[config.mk]
export PLATFORM = asap7
export DESIGN_NAME = clk_div_counter
export DESIGN_NICKNAME = d
export VERILOG_FILES = /design/src/rtl/clk_div_counter.sv
export SDC_FILE = /design/constraint.sdc
export NUM_CORES = 1
export LEC_CHECK = 0
export BUFFER_PORTS_ARGS = -buffer_cell BUFx2_ASAP7_75t_R
export CAP_MARGIN = 20
export CORE_UTILIZATION = 44
export CORNER = BC
export DETAILED_ROUTE_END_ITERATION = 7
export GPL_TIMING_DRIVEN = 0
export HOLD_SLACK_MARGIN = 8.0
export PLACE_DENSITY = 0.82
export SLEW_MARGIN = 20
export SYNTH_ARGS = -nofsm -noshare
export SYNTH_HDL_FRONTEND = slang
export SYNTH_SLANG_ARGS = --single-unit
export TNS_END_PERCENT = 10
[constraint.sdc]
# times in ps, capacitances in fF
create_clock -name CLK -period 170 [get_ports CLK]
set_input_delay 8.5 -clock CLK [delete_from_list [all_inputs] [get_ports CLK]]
set_output_delay 8.5 -clock CLK [all_outputs]
set_load 10 [all_outputs]
[src/rtl/clk_div_counter.sv]
// clk_div_counter: up/down modulo-(MAX+1) counter with load, TC pulse and D0 divider; in CLK RST EN LOAD LOAD_VAL DIR MAX, out Q TC D0
module clk_div_counter #(
  parameter int WIDTH   = 4,
  parameter bit D0_INIT = 1'b0
) (
  input  logic             CLK,
  input  logic             RST,
  input  logic             EN,
  input  logic             LOAD,
  input  logic [WIDTH-1:0] LOAD_VAL,
  input  logic             DIR,
  input  logic [WIDTH-1:0] MAX,
  output logic [WIDTH-1:0] Q,
  output logic             TC,
  output logic             D0
);
  localparam logic [WIDTH-1:0] ONE = WIDTH'(1);
  logic [WIDTH-1:0] q_q, q_d;
  logic             tc_q, tc_d, d0_q, d0_d, wrap;
  always_comb begin
    wrap = !LOAD && EN && (DIR ? (q_q >= MAX) : (q_q == '0));
    q_d  = LOAD ? LOAD_VAL : !EN ? q_q : wrap ? (DIR ? '0 : MAX) : DIR ? q_q + ONE : q_q - ONE;
    tc_d = wrap;
    d0_d = d0_q ^ wrap;
  end
  always_ff @(posedge CLK) begin
    if (RST) begin
      q_q  <= '0;
      tc_q <= 1'b0;
      d0_q <= D0_INIT;
    end else begin
      q_q  <= q_d;
      tc_q <= tc_d;
      d0_q <= d0_d;
    end
  end
  assign Q  = q_q;
  assign TC = tc_q;
  assign D0 = d0_q;
endmodule
[asap7_excerpts/config.mk]
# Some lines of asap7/config.mk
# A value set with ?= is a default, which the design's own settings replace.
export DONT_USE_CELLS          = *x1p*_ASAP7* *xp*_ASAP7*
export DONT_USE_CELLS          += SDF* ICG*
export IO_PLACER_H             ?= M4
export IO_PLACER_V             ?= M5
export MIN_ROUTING_LAYER       ?= M2
export MIN_CLK_ROUTING_LAYER   ?= M4
export MAX_ROUTING_LAYER       ?= M7
[asap7_excerpts/tech.lef]
# Some lines of asap7/lef/asap7_tech_1x_201209.lef
LAYER M1
  TYPE ROUTING ;
  DIRECTION VERTICAL ;
  PITCH 0.036 ;
  WIDTH 0.018 ;
END M1
LAYER M2
  TYPE ROUTING ;
  DIRECTION HORIZONTAL ;
  WIDTH 0.018 ;
  PITCH 0.045 0.036 ;
END M2
LAYER M3
  TYPE ROUTING ;
  DIRECTION VERTICAL ;
  PITCH 0.036 ;
  WIDTH 0.018 ;
END M3
LAYER M4
  TYPE ROUTING ;
  DIRECTION HORIZONTAL ;
  PITCH 0.048 ;
  WIDTH 0.024 ;
END M4
LAYER M5
  TYPE ROUTING ;
  DIRECTION VERTICAL ;
  PITCH 0.048 ;
  WIDTH 0.024 ;
END M5
LAYER M6
  TYPE ROUTING ;
  DIRECTION HORIZONTAL ;
  PITCH 0.064 ;
  WIDTH 0.032 ;
END M6
LAYER M7
  TYPE ROUTING ;
  DIRECTION VERTICAL ;
  PITCH 0.064 ;
  WIDTH 0.032 ;
  TYPE ROUTING ;
  DIRECTION VERTICAL ;
END M7
# Some lines of asap7/lef/asap7sc7p5t_28_R_1x_220121a.lef
SITE asap7sc7p5t
  CLASS CORE ;
  SIZE 0.054 BY 0.270 ;
END asap7sc7p5t
[asap7_excerpts/setRC.tcl]
# Some lines of asap7/setRC.tcl
# Resistance in kohm and capacitance in fF, per um of wire. Final timing uses extracted values instead.
set_layer_rc -layer M2 -resistance 4.62311E-02 -capacitance 1.84542E-01
set_layer_rc -layer M3 -resistance 3.63251E-02 -capacitance 1.53955E-01
set_layer_rc -layer M4 -resistance 2.03083E-02 -capacitance 1.89434E-01
set_layer_rc -layer M5 -resistance 1.93005E-02 -capacitance 1.71593E-01
set_layer_rc -layer M6 -resistance 1.18619E-02 -capacitance 1.76146E-01
set_layer_rc -layer M7 -resistance 1.25311E-02 -capacitance 1.47030E-01
set_wire_rc -signal -resistance 3.23151E-02 -capacitance 1.73323E-01
set_wire_rc -clock -resistance 5.13971E-02 -capacitance 1.44549E-01
[asap7_excerpts/cells.lib]
/* Parts of the Liberty data used for synthesis and timing (excerpt, values as in the source).
   Cells: for some kinds of gate, the type with the most total area after synthesis (run 1). It also
   covers part of the worst setup path after synthesis (run 1). Delay tables are given for some arcs
   of that path. Further tables are examples, with their first few index points only. Units and
   nominal conditions, the same in each file, are given once. Everything else is left out. */
/* asap7/lib/NLDM/asap7sc7p5t_AO_RVT_FF_nldm_211120.lib.gz */
library (asap7sc7p5t_AO_RVT_FF_nldm_211120) {
  delay_model : table_lookup;
  capacitive_load_unit (1,ff);
  leakage_power_unit : "1pW";
  time_unit : "1ps";
  voltage_unit : "1V";
  nom_temperature : 0;
  nom_voltage : 0.77;
  operating_conditions (PVT_0P77V_0C) {
    process : 1;
    temperature : 0;
    voltage : 0.77;
  }
  power_lut_template (power_template_7x7_x1) {
    variable_1 : input_transition_time;
    variable_2 : total_output_net_capacitance;
  }
  cell (AO21x1_ASAP7_75t_R) {
    area : 0.08748;
    leakage_power () {
      value : 82.0151;
    }
    pin (Y) {
      direction : output;
      function : "(A1 * A2) + (B)";
      max_capacitance : 46.08;
      internal_power () {
        related_pin : "B";
        when : "(!A1 * !A2)";
        rise_power (power_template_7x7_x1) {
          index_1 ("5, 10, 20");
          index_2 ("0.72, 1.44, 2.88");
          values ( \
            "0.124563, 0.130423, 0.135505", \
            "0.118582, 0.123404, 0.128664", \
            "0.11508, 0.119451, 0.125006" \
          );
        }
      }
    }
    pin (A1) {
      direction : input;
      capacitance : 0.620008;
    }
    pin (A2) {
      direction : input;
      capacitance : 0.634173;
    }
    pin (B) {
      direction : input;
      capacitance : 0.634463;
    }
  }
}
/* asap7/lib/NLDM/asap7sc7p5t_INVBUF_RVT_FF_nldm_220122.lib.gz */
library (asap7sc7p5t_INVBUF_RVT_FF_nldm_211120) {
  lu_table_template (delay_template_7x7_x1) {
    variable_1 : input_net_transition;
    variable_2 : total_output_net_capacitance;
  }
  cell (INVx1_ASAP7_75t_R) {
    area : 0.04374;
    leakage_power () {
      value : 32.6162;
    }
    pin (Y) {
      direction : output;
      function : "!A";
      max_capacitance : 46.08;
      timing () {
        related_pin : "A";
        timing_sense : negative_unate;
        timing_type : combinational;
        cell_fall (delay_template_7x7_x1) {
          index_1 ("5, 10, 20, 40, 80, 160, 320");
          index_2 ("0.72, 1.44, 2.88, 5.76, 11.52, 23.04, 46.08");
          values ( \
            "4.69356, 6.37879, 9.72935, 16.3992, 29.7051, 56.2699, 109.458", \
            "5.91043, 7.93671, 11.3697, 17.9746, 31.2557, 57.8164, 110.967", \
            "7.4414, 10.1602, 14.3589, 21.2492, 34.4354, 61.0358, 114.182", \
            "9.35102, 13.0167, 18.6943, 27.2499, 40.9069, 67.4718, 120.526", \
            "11.6061, 16.525, 24.021, 35.6269, 53.035, 80.1167, 133.667", \
            "14.0438, 20.6049, 30.6629, 45.8437, 69.4384, 104.651, 159.314", \
            "15.9662, 24.7547, 38.2493, 58.9832, 90.5531, 137.12, 207.424" \
          );
        }
      }
    }
    pin (A) {
      direction : input;
      capacitance : 0.683716;
    }
  }
}
/* asap7/lib/NLDM/asap7sc7p5t_SIMPLE_RVT_FF_nldm_211120.lib.gz */
library (asap7sc7p5t_SIMPLE_RVT_FF_nldm_250407) {
  lu_table_template (delay_template_7x7) {
    variable_1 : input_net_transition;
    variable_2 : total_output_net_capacitance;
  }
  cell (AND3x1_ASAP7_75t_R) {
    area : 0.08748;
    cell_leakage_power : 64.4823;
    leakage_power () {
      value : 64.4823;
    }
    pin (Y) {
      direction : output;
      function : "(A * B * C)";
      max_capacitance : 46.08;
    }
    pin (A) {
      direction : input;
      capacitance : 0.653322;
    }
    pin (B) {
      direction : input;
      capacitance : 0.612447;
    }
    pin (C) {
      direction : input;
      capacitance : 0.645417;
    }
  }
  cell (XNOR2x2_ASAP7_75t_R) {
    area : 0.16038;
    pin (Y) {
      direction : output;
      function : "(A * B) + (!A * !B)";
      max_capacitance : 92.16;
      timing () {
        related_pin : "B";
        timing_sense : non_unate;
        timing_type : combinational;
        cell_rise (delay_template_7x7) {
          index_1 ("5, 10, 20, 40, 80, 160, 320");
          index_2 ("1.44, 2.88, 5.76, 11.52, 23.04, 46.08, 92.16");
          values ( \
            "20.2804, 22.5535, 26.6155, 34.3538, 49.5949, 79.9903, 140.713", \
            "21.748, 24.0141, 28.081, 35.8203, 51.0566, 81.4498, 142.173", \
            "24.3823, 26.647, 30.717, 38.4573, 53.7024, 84.1071, 144.818", \
            "27.984, 30.251, 34.3231, 42.0639, 57.2969, 87.6904, 148.423", \
            "33.1852, 35.4639, 39.5367, 47.2814, 62.5536, 92.9038, 153.617", \
            "40.6356, 42.9341, 47.0218, 54.7773, 70.0252, 100.459, 161.107", \
            "51.6216, 53.9281, 58.0407, 65.8239, 81.1063, 111.496, 172.279" \
          );
        }
      }
    }
    pin (A) {
      direction : input;
      capacitance : 1.08224;
    }
    pin (B) {
      direction : input;
      capacitance : 1.01434;
    }
  }
}
/* asap7/lib/NLDM/asap7sc7p5t_SEQ_RVT_FF_nldm_220123.lib */
library (asap7sc7p5t_SEQ_RVT_FF_nldm_220123) {
  lu_table_template (delay_template_7x7) {
    variable_1 : input_net_transition;
    variable_2 : total_output_net_capacitance;
  }
  power_lut_template (passive_power_template_7x1) {
    variable_1 : input_transition_time;
  }
  cell (DFFHQNx1_ASAP7_75t_R) {
    area : 0.2916;
    leakage_power () {
      value : 150.698;
    }
    pin (QN) {
      direction : output;
      function : "IQN";
      max_capacitance : 46.08;
      timing () {
        related_pin : "CLK";
        timing_sense : non_unate;
        timing_type : rising_edge;
        cell_rise (delay_template_7x7) {
          index_1 ("5, 10, 20, 40, 80, 160, 320");
          index_2 ("0.72, 1.44, 2.88, 5.76, 11.52, 23.04, 46.08");
          values ( \
            "33.7549, 37.0862, 42.5329, 51.6495, 67.6078, 98.0141, 158.312", \
            "35.3278, 38.6193, 44.0722, 53.2093, 69.1807, 99.5755, 159.863", \
            "37.8917, 41.225, 46.6707, 55.7888, 71.7458, 102.15, 162.447", \
            "41.5975, 44.9369, 50.3807, 59.4977, 75.4545, 105.863, 166.15", \
            "46.4214, 49.7606, 55.2055, 64.3239, 80.2705, 110.691, 170.977", \
            "52.6827, 56.0193, 61.4665, 70.5944, 86.5556, 116.977, 177.287", \
            "60.1412, 63.481, 68.9239, 78.0464, 94.0076, 124.42, 184.711" \
          );
        }
      }
    }
    pin (CLK) {
      direction : input;
      capacitance : 0.52201;
      internal_power () {
        when : "(!D * !QN)";
        fall_power (passive_power_template_7x1) {
          index_1 ("5, 10, 20");
          values ( \
            "0.729938, 0.724046, 0.718802" \
          );
        }
      }
    }
    pin (D) {
      direction : input;
      capacitance : 0.62135;
    }
    ff (IQN,IQNN) {
      clocked_on : "CLK";
      next_state : "!D";
    }
  }
}
Word level (Yosys, flattened, before mapping)
Index checks and enable logic that the tools add are counted.
{"block": "op_classes", "add_sub_neg": 2, "bitwise_logic": 1, "reduce_logical": 5, "n_lt_le_gt_ge": 1, "muxes": 6}
{"cell": "4-bit 2-to-1 mux", "n": 5}
{"cell": "4-bit by 1-bit adder with 4-bit output (second input constant)", "n": 1}
{"cell": "4-bit greater-or-equal comparator", "n": 1}
{"cell": "4-bit zero test", "n": 1}
{"cell": "4-bit by 1-bit subtractor with 4-bit output (second input constant)", "n": 1}
{"cell": "1-bit logical AND", "n": 2}
{"cell": "2-bit nonzero test", "n": 1}
{"cell": "1-bit zero test", "n": 1}
{"cell": "1-bit 2-to-1 mux", "n": 1}
{"cell": "1-bit bitwise XOR", "n": 1}
{"block": "totals", "output_inout_bits": 6, "reg_bits": 6, "inputBits": 13, "elab_cells": 18}

Depth between registers and ports, before layout
Gate-level depths: netlist (run 1).
{"block": "depth", "depth_word": 6, "depth_mapped": 6, "mapped_depth_nobuf": 6}

Worst setup path before layout (run 1)
No wires, ideal clock.
{"block": "synth_timing", "kind": "reg-to-reg", "startpoint": "register q_q[0] (netlist: Q[0])", "endpoint": "register q_q[2] (netlist: Q[2])", "setup_ps": 8.7, "path_stages_with_launch": 7, "arrival_ps": 205.8, "synth_period_minus_slack_ps": 214.4, "n_path_buf": 0, "required_ps": 161.3, "slack_ps": -44.4, "path_cell_list": "DFFHQNx1 INVx1 FAx1 XNOR2x2 XNOR2x2 AO32x1 AO22x1"}
{"block": "synth_between", "elab_chain_len": 6, "word_cells_on_any_way": 10, "cone_classes": "2 x add/sub; 1 x order compare; 5 x mux; 2 x reduce/logical"}
{"element": "from (decl)", "line_no": "18", "text": "logic [WIDTH-1:0] q_q, q_d;"}
{"element": "from (signal assigned)", "line_no": "32", "text": "q_q <= q_d;"}
{"element": "4-bit greater-or-equal comparator / 4-bit zero test (equally long branches)", "line_no": "21", "text": "wrap = !LOAD && EN && (DIR ? (q_q >= MAX) : (q_q == '0));"}
{"element": "1-bit 2-to-1 mux", "line_no": "21"}
{"element": "1-bit logical AND", "line_no": "21"}
{"element": "4-bit 2-to-1 mux (*) (3 in series)", "line_no": "22", "text": "q_d = LOAD ? LOAD_VAL : !EN ? q_q : wrap ? (DIR ? '0 : MAX) : DIR ? q_q + ONE : q_q - ONE;"}
Every way passes the cells marked *; elsewhere a longest branch is shown, timed or not. The select of a mux whose other input is x is not followed.
A chain may end at the register's enable or synchronous reset.

Worst setup path after layout (run 1)
{"block": "layout_timing", "startpoint": "register q_q[0] (netlist: Q[0])", "endpoint": "register q_q[3] (netlist: Q[3])"}
The elaborated chain is that of the path after synthesis.

Cells and area after synthesis (run 1), for the excerpt's cell types
{"cell": "DFFHQNx1", "n": 6, "total_area_um2": 1.750}
{"cell": "AO21x1", "n": 9, "total_area_um2": 0.787}
{"cell": "INVx1", "n": 10, "total_area_um2": 0.437}
{"cell": "AND3x1", "n": 4, "total_area_um2": 0.350}
{"cell": "XNOR2x2", "n": 2, "total_area_um2": 0.321}
{"cell": "types not in the excerpt (20)", "n": 29, "total_area_um2": 3.762}
{"cell": "total", "n": 60, "total_area_um2": 7.407}

Worst setup path after synthesis (run 1), arc by arc
No wires, ideal clock.
{"block": "synth_path_start", "kind": "reg-to-reg", "launch_clock_arrival_ps": 0.0}
{"cell": "DFFHQNx1", "arc": "CLK -> QN", "edges": "rise -> rise", "in_slew_ps": 0.0, "fanout": 5, "output_load_fF": 4.12, "arc_delay_ps": 44.9, "t_out_ps": 44.9}
{"cell": "INVx1", "arc": "A -> Y", "edges": "rise -> fall", "in_slew_ps": 32.8, "fanout": 4, "output_load_fF": 13.25, "arc_delay_ps": 42.6, "t_out_ps": 87.5}
{"cell": "FAx1", "arc": "A -> CON", "edges": "fall -> rise", "in_slew_ps": 68.0, "fanout": 1, "output_load_fF": 1.01, "arc_delay_ps": 27.5, "t_out_ps": 114.9}
{"cell": "XNOR2x2", "arc": "B -> Y", "edges": "rise -> rise", "in_slew_ps": 40.4, "fanout": 1, "output_load_fF": 1.01, "arc_delay_ps": 27.4, "t_out_ps": 142.3}
{"cell": "XNOR2x2", "arc": "B -> Y", "edges": "rise -> fall", "in_slew_ps": 8.5, "fanout": 1, "output_load_fF": 0.51, "arc_delay_ps": 23.7, "t_out_ps": 166.0}
{"cell": "AO32x1", "arc": "A3 -> Y", "edges": "fall -> fall", "in_slew_ps": 7.7, "fanout": 1, "output_load_fF": 0.43, "arc_delay_ps": 21.5, "t_out_ps": 187.5}
{"cell": "AO22x1", "arc": "B1 -> Y", "edges": "fall -> fall", "in_slew_ps": 7.4, "fanout": 1, "output_load_fF": 0.62, "arc_delay_ps": 18.3, "t_out_ps": 205.8}
{"block": "synth_capture", "arrival_ps": 205.8, "required_ps": 161.3, "slack_ps": -44.4}

==> reports/metrics.yaml, run 1 <==
grt_first_pass_wirelength_um: 279
fin_hold_ws_ps: 9.10
yosysTopAreaCell: "DFFHQNx1"
rsz0062_at_grt: "true"
synth_top_area_frac: 0.236
hold_path_depth: 3
synthTopCellsByArea: "DFFHQNx1 (24%), AO21x1 (11%), INVx1 (5.9%)"
core_area_um2: 15.3
reg2reg_depth: 6
reg2reg_slack_ps: 2
hold_end: "Q[2]"
crit_fanout: 5
grt_pass1_vias: 690
dp_hpwl_um: 129
clock-sinks: 6
ir_drop_uv: 4740
top_level_ports: 19
layout.cells.non_filler: 119
gp_congestion: 0.508
ant_nets: 0
cts.htree.levels: 1
slew_headroom: 0.854
die-width_um: 6.10
path_common_cell: "OA211x2"
slew_violations: 0
dp_cells: 106
status: "finished clean"
final.setup.worst_slack_ps: 2.06
start_util: 0.484
crit_chain: "INVx3, BUFx3, AND4x2, OA21x2, OA211x2, OA211x2"
final_common_cell: "BUFx2"
critPathMaxStageDelay_ps: 52
cts_tree: "built"
port_buffers: 18
grt_overflow: 0
vias: 675
final.period_utilization: 0.988
path_delay_family: "compound AO/OA/AOI/OAI gates"
arrival_ps: 189
vias_per_cell: 5.67
cts_root_buf: "BUFx2"
grt_use_total: 0.0601
yosysWarnings: 1
power.leakage_uw: 0.00630
wirelength_um: 167
crit_required_ps: 191
hold_viol_final: 0
synth_nets: 74
post-route-drc-count: 0
min_path_type: "in -> reg"
ys_seq_elements: 6
r2r-end: "Q[3]"
dieArea_um2: 37.2
clock_latency_ps: 27
ys_seq_area_frac: 0.236
fin_nets: 106
place_ws_ps: -10.5
yosysUniqueCellTypes: 25
cts.clk_slew.worst_paths_ps: 11
critical_path_buf_inv_count: 2
avgSynthCellArea_um2: 0.123
netlist_area_um2: 7.41
setup_viol: 0
cts_buffer_depth: 2
area_delta_synth_final_pct: 44.3
rows: 14
critPathCaptureType: "flip-flop"
post-route-min-period_ps: 168
cts_made_buffers: 3
critPathLaunchType: "flip-flop"
drt_iter0_markers: 11
worst-slew-pin-transition_ps: 46.8
wl_per_cell_um: 1.40
antenna_cells: 0
total_power_uw: 211
final_cell_mix: "BUFx2 (25), AO21x1 (8), INVx1 (7), BUFx3 (6)"
r2r_start: "Q[0]"
finalClockSkew_ps: 2.12
maxCapViolCount: 0
drive_gt1_frac: 0.582
fmax_ghz: 5.95
n_fill_cell: 85
critical_path_class: "reg -> reg"
grt_start_max_net_pins: 10
die_y_um: 6.10
slowest_stage: "DFFHQNx2"
synthCells: 60
power.density_mw_per_mm2: 19700
drt_pass1_iterations: 3
min-delay-start: "LOAD_VAL[2]"
==> cells by family after synthesis <==
family                     synth area share
and+or+nand+nor                       0.254
xor gates and xnor gates             0.0433
DFF                                   0.236
adders and majority gates            0.0453
buffers and inverters                0.0709
AOI/OAI and AO/OA                     0.350
==> repair_timing <==
item | CTS | global route
hold buffers | 2 | 1
hold endpoints to repair | 2 | 1
endpoints found under the setup margin | 3 | 5
pin swaps | 5 | 6
setup buffers | 5 | 1
resized for setup | 2 | 0
==> metal layers <==
metal  wire length (um)  track usage  up-vias
M1                    -            -      280
M2                   60        0.125      343
M3                   76        0.111       42
M4                   20       0.0319       10
M5                    8       0.0279        0
M6                    0            0        0
M7                    0            0        -
==> how the worst max path moves through the flow <==
stage | endpoint | from | cells after the start | slack, ps
after global placement | Q[3] | Q[0] | 5 | -10
after global routing | Q[1] | Q[0] | 5 | -2
after floorplan | Q[2] | Q[1] | 6 | -16
final | Q[3] | Q[0] | 6 | 2
after CTS | Q[2] | Q[0] | 6 | -0.9
after detailed placement | Q[3] | Q[0] | 5 | -11
==> cells in the mapped netlist, drive strengths merged <==
master / number
AND2: 1
AND3: 4
AND4: 2
AND5: 3
AO21: 9
AO22: 2
AO221: 1
AO31: 1
AO32: 1
AOI21: 1
AOI211: 1
DFFHQN: 6
FA: 1
INV: 11
MAJ: 1
NAND2: 2
NOR2: 3
NOR3: 1
OA21: 3
OA211: 2
OA31: 1
OR2: 1
XNOR2: 2
==> state kept, by name, indices dropped and copies added, names as in the netlist <==
register  cells
TC            1
D0            1
Q             4
==> worst min-delay path, delay by kind of cell <==
family / cells / cell delay, ps
AO/OA/AOI/OAI: 2 / 28
buffers and inverters: 1 / 10
==> power breakdown <==
part           internal [uW]  switching (uW)
Clock                   30.9            20.3
Sequential              59.9            7.38
Combinational           45.8            46.4
==> area by class of cell <==
class	instances	area, um^2	share of cell area
clock buffer	4	0.292	0.0273
sequential	6	1.78	0.166
timing repair buffer	27	2.06	0.192
multi-input combinational	43	5.15	0.482
inverter	11	0.598	0.0559
tap	28	0.816	0.0764
==> stage by stage <==
step | area, um^2 | TNS (ps) | util
detailed placement | 9.62 | -28.3 | 0.629
finish | 10.7 | 0 | 0.698
global route | 10.7 | -2.71 | 0.698
floorplan | 7.49 | -26.9 | -
CTS | 10.5 | -0.865 | 0.688
global placement | 9.62 | -26.3 | 0.629
Note: power is estimated with default switching activity, not from simulation.
==> run 2, diff against run 1 <==
--- a/config.mk
+++ b/config.mk
@@ -7,12 +7,12 @@
 export LEC_CHECK = 0
 export BUFFER_PORTS_ARGS = -buffer_cell BUFx2_ASAP7_75t_R
 export CAP_MARGIN = 20
-export CORE_UTILIZATION = 44
+export CORE_UTILIZATION = 38
 export CORNER = BC
 export DETAILED_ROUTE_END_ITERATION = 7
 export GPL_TIMING_DRIVEN = 0
 export HOLD_SLACK_MARGIN = 8.0
-export PLACE_DENSITY = 0.82
+export PLACE_DENSITY = 0.74
 export SLEW_MARGIN = 20
 export SYNTH_ARGS = -nofsm -noshare
 export SYNTH_HDL_FRONTEND = slang
==> reports/metrics.yaml, run 2 (synthesis results as in run 1) <==
post-route-util: 0.549
die_y_um: 6.41
slew_violations: 0
rows: 16
final_cell_mix: "BUFx2 (24), AO21x1 (8), INVx1 (7), DFFHQNx1 (4), AND3x1 (4)"
vias: 655
rsz0062_at_grt: "true"
min_path_type: "in -> reg"
post-route-min-period_ps: 175
drt_iter0_markers: 8
critical_path_buf_inv_count: 1
cts_root_buf: "BUFx2"
gp_congestion: 0.518
cts.clk_slew.worst_paths_ps: 11
cts.htree.levels: 1
area_delta_synth_final_pct: 40.2
final.setup.worst_slack_ps: -4.64
slowest_stage: "DFFHQNx2"
total_power_uw: 206
crit_fanout: 5
clock-sinks: 6
fmax_ghz: 5.73
cts_tree: "built"
power.density_mw_per_mm2: 19800
critical_path_class: "reg -> reg"
ir_drop_uv: 5430
maxCapViolCount: 0
post-route-drc-count: 0
top_level_ports: 19
start_util: 0.392
finalClockSkew_ps: 2.30
hold_viol_final: 0
ant_nets: 0
dieArea_um2: 41.1
cts_buffer_depth: 2
worst-slew-pin-transition_ps: 46.2
path_delay_family: "flip-flops"
violations: "negative setup slack"
final.period_utilization: 1.03
power.leakage_uw: 0.00582
setup_viol: 3
core_area_um2: 18.9
wirelength_um: 160
grt_pass1_vias: 673
critPathMaxStageDelay_ps: 52
critPathLaunchType: "flip-flop"
drt_pass1_iterations: 2
final_common_cell: "BUFx2"
drive_gt1_frac: 0.558
status: "complete, but fails checks"
port_buffers: 18
grt_use_total: 0.0506
dp_hpwl_um: 127
grt_overflow: 0
critPathCaptureType: "flip-flop"
fin_nets: 101
arrival_ps: 196
path_common_cell: "XNOR2x2"
largest_reg_flops: 4
grt_first_pass_wirelength_um: 271
wl_per_cell_um: 1.36
cts_made_buffers: 3
slew_headroom: 0.856
vias_per_cell: 5.55
antenna_cells: 0
crit_required_ps: 192
die-width_um: 6.41
crit_chain: "INVx3, FAx1, XNOR2x2, XNOR2x2, AO32x1, AO22x1"
grt_start_max_net_pins: 10
clock_latency_ps: 27
==> run 2: cell types whose count changed in the layout (fill, tap and decap cells not counted), sizes merged <==
cell and change:
BUF -5
==> run 2: metal layers <==
layer,routed length (um),GRT usage,part of all wire,vias up
M7,0,0,0,-
M6,0,0,0,0
M5,9,0.0311,0.056,0
M4,12,0.0202,0.075,11
M3,78,0.102,0.49,33
M2,60,0.0950,0.38,341
M1,-,-,-,270
==> run 2: per-stage QoR <==
| step | area [um^2] | hold WS [ps] | instances | TNS, ps | worst slack (ps) |
|---|---|---|---|---|---|
| 6_report | 10.4 | 9.93 | 118 | -10.1 | -4.64 |
| 5_1_grt | 10.4 | 9.31 | 118 | -14.2 | -6.45 |
| 4_1_cts | 10.3 | 9.93 | 117 | -12.8 | -6.23 |
| 3_5_place_dp | 9.74 | 20.2 | 110 | -31.3 | -11.9 |
| 3_3_place_gp | 9.74 | 20.1 | 110 | -29.7 | -11.7 |
| 2_1_floorplan | 7.49 | 4.89 | 60 | -26.9 | -15.8 |
==> run 2: worst reg2reg max path, stage by stage, from the launching register on <==
cell and delay, ps:
DFFHQNx2 52, INVx3 10, FAx1 19, XNOR2x2 25, XNOR2x2 24, AO32x1 19
AO22x1 19
==> run 2: path summary, 6_finish.rpt <==
check,startpoint,end,slack [ps],cells after the start
setup / recovery,Q[0],Q[2],-5,6
hold reg to reg,D0,D0,57,2
setup reg to reg,Q[0],Q[2],-5,6
hold / removal,LOAD_VAL[2],Q[2],10,3
==> run 2: repair_timing <==
item | 4_1_cts | 5_1_grt
gates resized for setup | 1 | 1
setup buffers | 1 | 1
hold buffers | 2 | 0
gates cloned | 0 | 0
hold endpoints to repair | 2 | 0
setup endpoints to repair | 3 | 3
pin swaps | 4 | 2
==> run 2: cell type report <==
cell class                 instances  area (um^2)
tap                               32        0.933
multi-input combinational         43         5.15
sequential                         6         1.78
clock buffer                       4        0.292
timing repair buffer              22         1.63
inverter                          11        0.598
fill                             113         8.51
==> run 2: report_power, final <==
| group | switching [uW] | total, uW | internal (uW) | leakage, uW |
|---|---|---|---|---|
| Combinational | 45.2 | 86.7 | 41.5 | 0.00460 |
| Sequential | 7.60 | 67.5 | 59.9 | 0.00105 |
| Clock | 20.6 | 51.4 | 30.9 | 0.000174 |
| Total | 73.4 | 206 | 132 | 0.00582 |
==> run 3, diff against run 2 <==
--- a/config.mk
+++ b/config.mk
@@ -7,12 +7,12 @@
 export LEC_CHECK = 0
 export BUFFER_PORTS_ARGS = -buffer_cell BUFx2_ASAP7_75t_R
 export CAP_MARGIN = 20
-export CORE_UTILIZATION = 38
+export CORE_UTILIZATION = 24
 export CORNER = BC
 export DETAILED_ROUTE_END_ITERATION = 7
 export GPL_TIMING_DRIVEN = 0
 export HOLD_SLACK_MARGIN = 8.0
-export PLACE_DENSITY = 0.74
+export PLACE_DENSITY = 0.55
 export SLEW_MARGIN = 20
 export SYNTH_ARGS = -nofsm -noshare
 export SYNTH_HDL_FRONTEND = slang
==> reports/metrics.yaml, run 3 (synthesis results as in run 1) <==
reg2reg_depth: 5
die-width_um: 7.56
cts_root_buf: "BUFx2"
grt_use_total: 0.0368
cts_made_buffers: 3
crit_required_ps: 193
die_y_um: 7.56
rows: 20
final.setup.worst_slack_ps: -0.541
fmax_ghz: 5.86
setup_viol: 2
start_util: 0.249
min_path_type: "in -> reg"
clock_latency_ps: 27
top_level_ports: 19
critical_path_class: "reg -> reg"
wirelength_um: 167
cts.htree.levels: 1
crit_fanout: 6
drt_iter0_markers: 20
final_cell_mix: "BUFx2 (25), AO21x1 (8), INVx1 (7), AND3x1 (4)"
critPathLaunchType: "flip-flop"
crit_chain: "AND2x2, MAJx2, AO21x2, OA211x2, OA211x2"
total_power_uw: 207
critPathMaxStageDelay_ps: 52
clock-sinks: 6
critPathCaptureType: "flip-flop"
drive_gt1_frac: 0.575
arrival_ps: 194
port_buffers: 18
maxCapViolCount: 0
ant_nets: 0
dp_cells: 118
post-route-drc-count: 0
cts_tree: "built"
dp_hpwl_um: 131
cts_buffer_depth: 2
hold_viol_final: 0
vias: 651
layout.cells.non_filler: 127
cts.clk_slew.worst_paths_ps: 12
area_delta_synth_final_pct: 44.5
critPathLaunch: "Q[0]"
worst-slew-pin-transition_ps: 44.6
r2r_start: "Q[0]"
grt_overflow: 0
violations: "negative setup slack"
grt_start_max_net_pins: 10
largest_reg_flops: 4
r2r-end: "Q[3]"
finalClockSkew_ps: 2.32
gp_congestion: 0.479
final.period_utilization: 1.00
reg2reg_slack_ps: -0.5
power.density_mw_per_mm2: 19300
dieArea_um2: 57.1
vias_per_cell: 5.13
rsz0062_at_grt: "true"
antenna_cells: 0
grt_first_pass_wirelength_um: 266
drt_pass1_iterations: 2
slowest_stage: "DFFHQNx2"
n_fill_cell: 149
path_common_cell: "OA211x2"
core_area_um2: 29.7
final_common_cell: "BUFx2"
grt_pass1_vias: 614
power.leakage_uw: 0.00594
wl_per_cell_um: 1.31
crit_end: "Q[3]"
fin_nets: 102
status: "complete, but fails checks"
slew_violations: 0
ir_drop_uv: 9280
slew_headroom: 0.861
post-route-min-period_ps: 171
-- run 3: layout make-up --
cell class	count	area [um^2]	share of cell area
timing repair buffer	23	1.71	0.159
clock buffer	4	0.292	0.0272
sequential	6	1.79	0.168
multi-input combinational	43	5.15	0.481
inverter	11	0.598	0.0559
tap	40	1.17	0.109
-- run 3: per-layer routing --
layer  track usage  vias up  wire length (um)  share of wire
M7               0        -                 0              0
M6               0        0                 0              0
M1               -      272                 -              -
M5          0.0125        0                 6          0.036
M3          0.0630       39                74           0.44
M4          0.0223       12                16          0.096
M2          0.0844      328                70           0.42
-- run 3: worst max-delay path: cells and delay by family (launching register included) --
| kind | cells | cell delay (ps) |
|---|---|---|
| compound gates | 3 | 73 |
| fa+ha+maj | 1 | 19 |
| flops | 1 | 52 |
| simple gates | 1 | 22 |
-- run 3: power breakdown --
group / switching, uW / total, uW / internal [uW]
Combinational: 45.6 / 87.3 / 41.7
Sequential: 6.86 / 66.9 / 60.0
Clock: 21.4 / 52.3 / 30.9
-- run 3: worst min path at each step --
| stage | startpoint | end | slack (ps) | depth (start not counted) |
|---|---|---|---|---|
| after floorplan | RST | TC | 5 | 1 |
| after global placement | RST | TC | 20 | 2 |
| after detailed placement | RST | TC | 20 | 2 |
| after CTS | MAX[2] | Q[2] | 8 | 3 |
| after global routing | MAX[2] | Q[2] | 8 | 3 |
| final | MAX[2] | Q[2] | 9 | 3 |
-- run 3: repair_timing --
action	in CTS	in global routing
hold endpoints to repair	3	0
setup endpoints to repair	3	3
setup buffers	0	2
hold buffers	3	0
pin swaps	4	0
gates resized for setup	2	1
-- run 3: stage by stage --
stage / hold WS (ps) / worst slack [ps] / TNS [ps] / cell area, um^2 / util
5_1_grt: 8.21 / -2.35 / -6.61 / 10.7 / 0.360
6_report: 8.85 / -0.541 / -0.614 / 10.7 / 0.360
3_3_place_gp: 20.1 / -11.3 / -30.0 / 9.97 / 0.335
3_5_place_dp: 20.3 / -11.3 / -27.2 / 9.97 / 0.335
4_1_cts: 8.16 / -1.01 / -1.01 / 10.5 / 0.353
2_1_floorplan: 4.89 / -15.8 / -26.9 / 7.49 / -
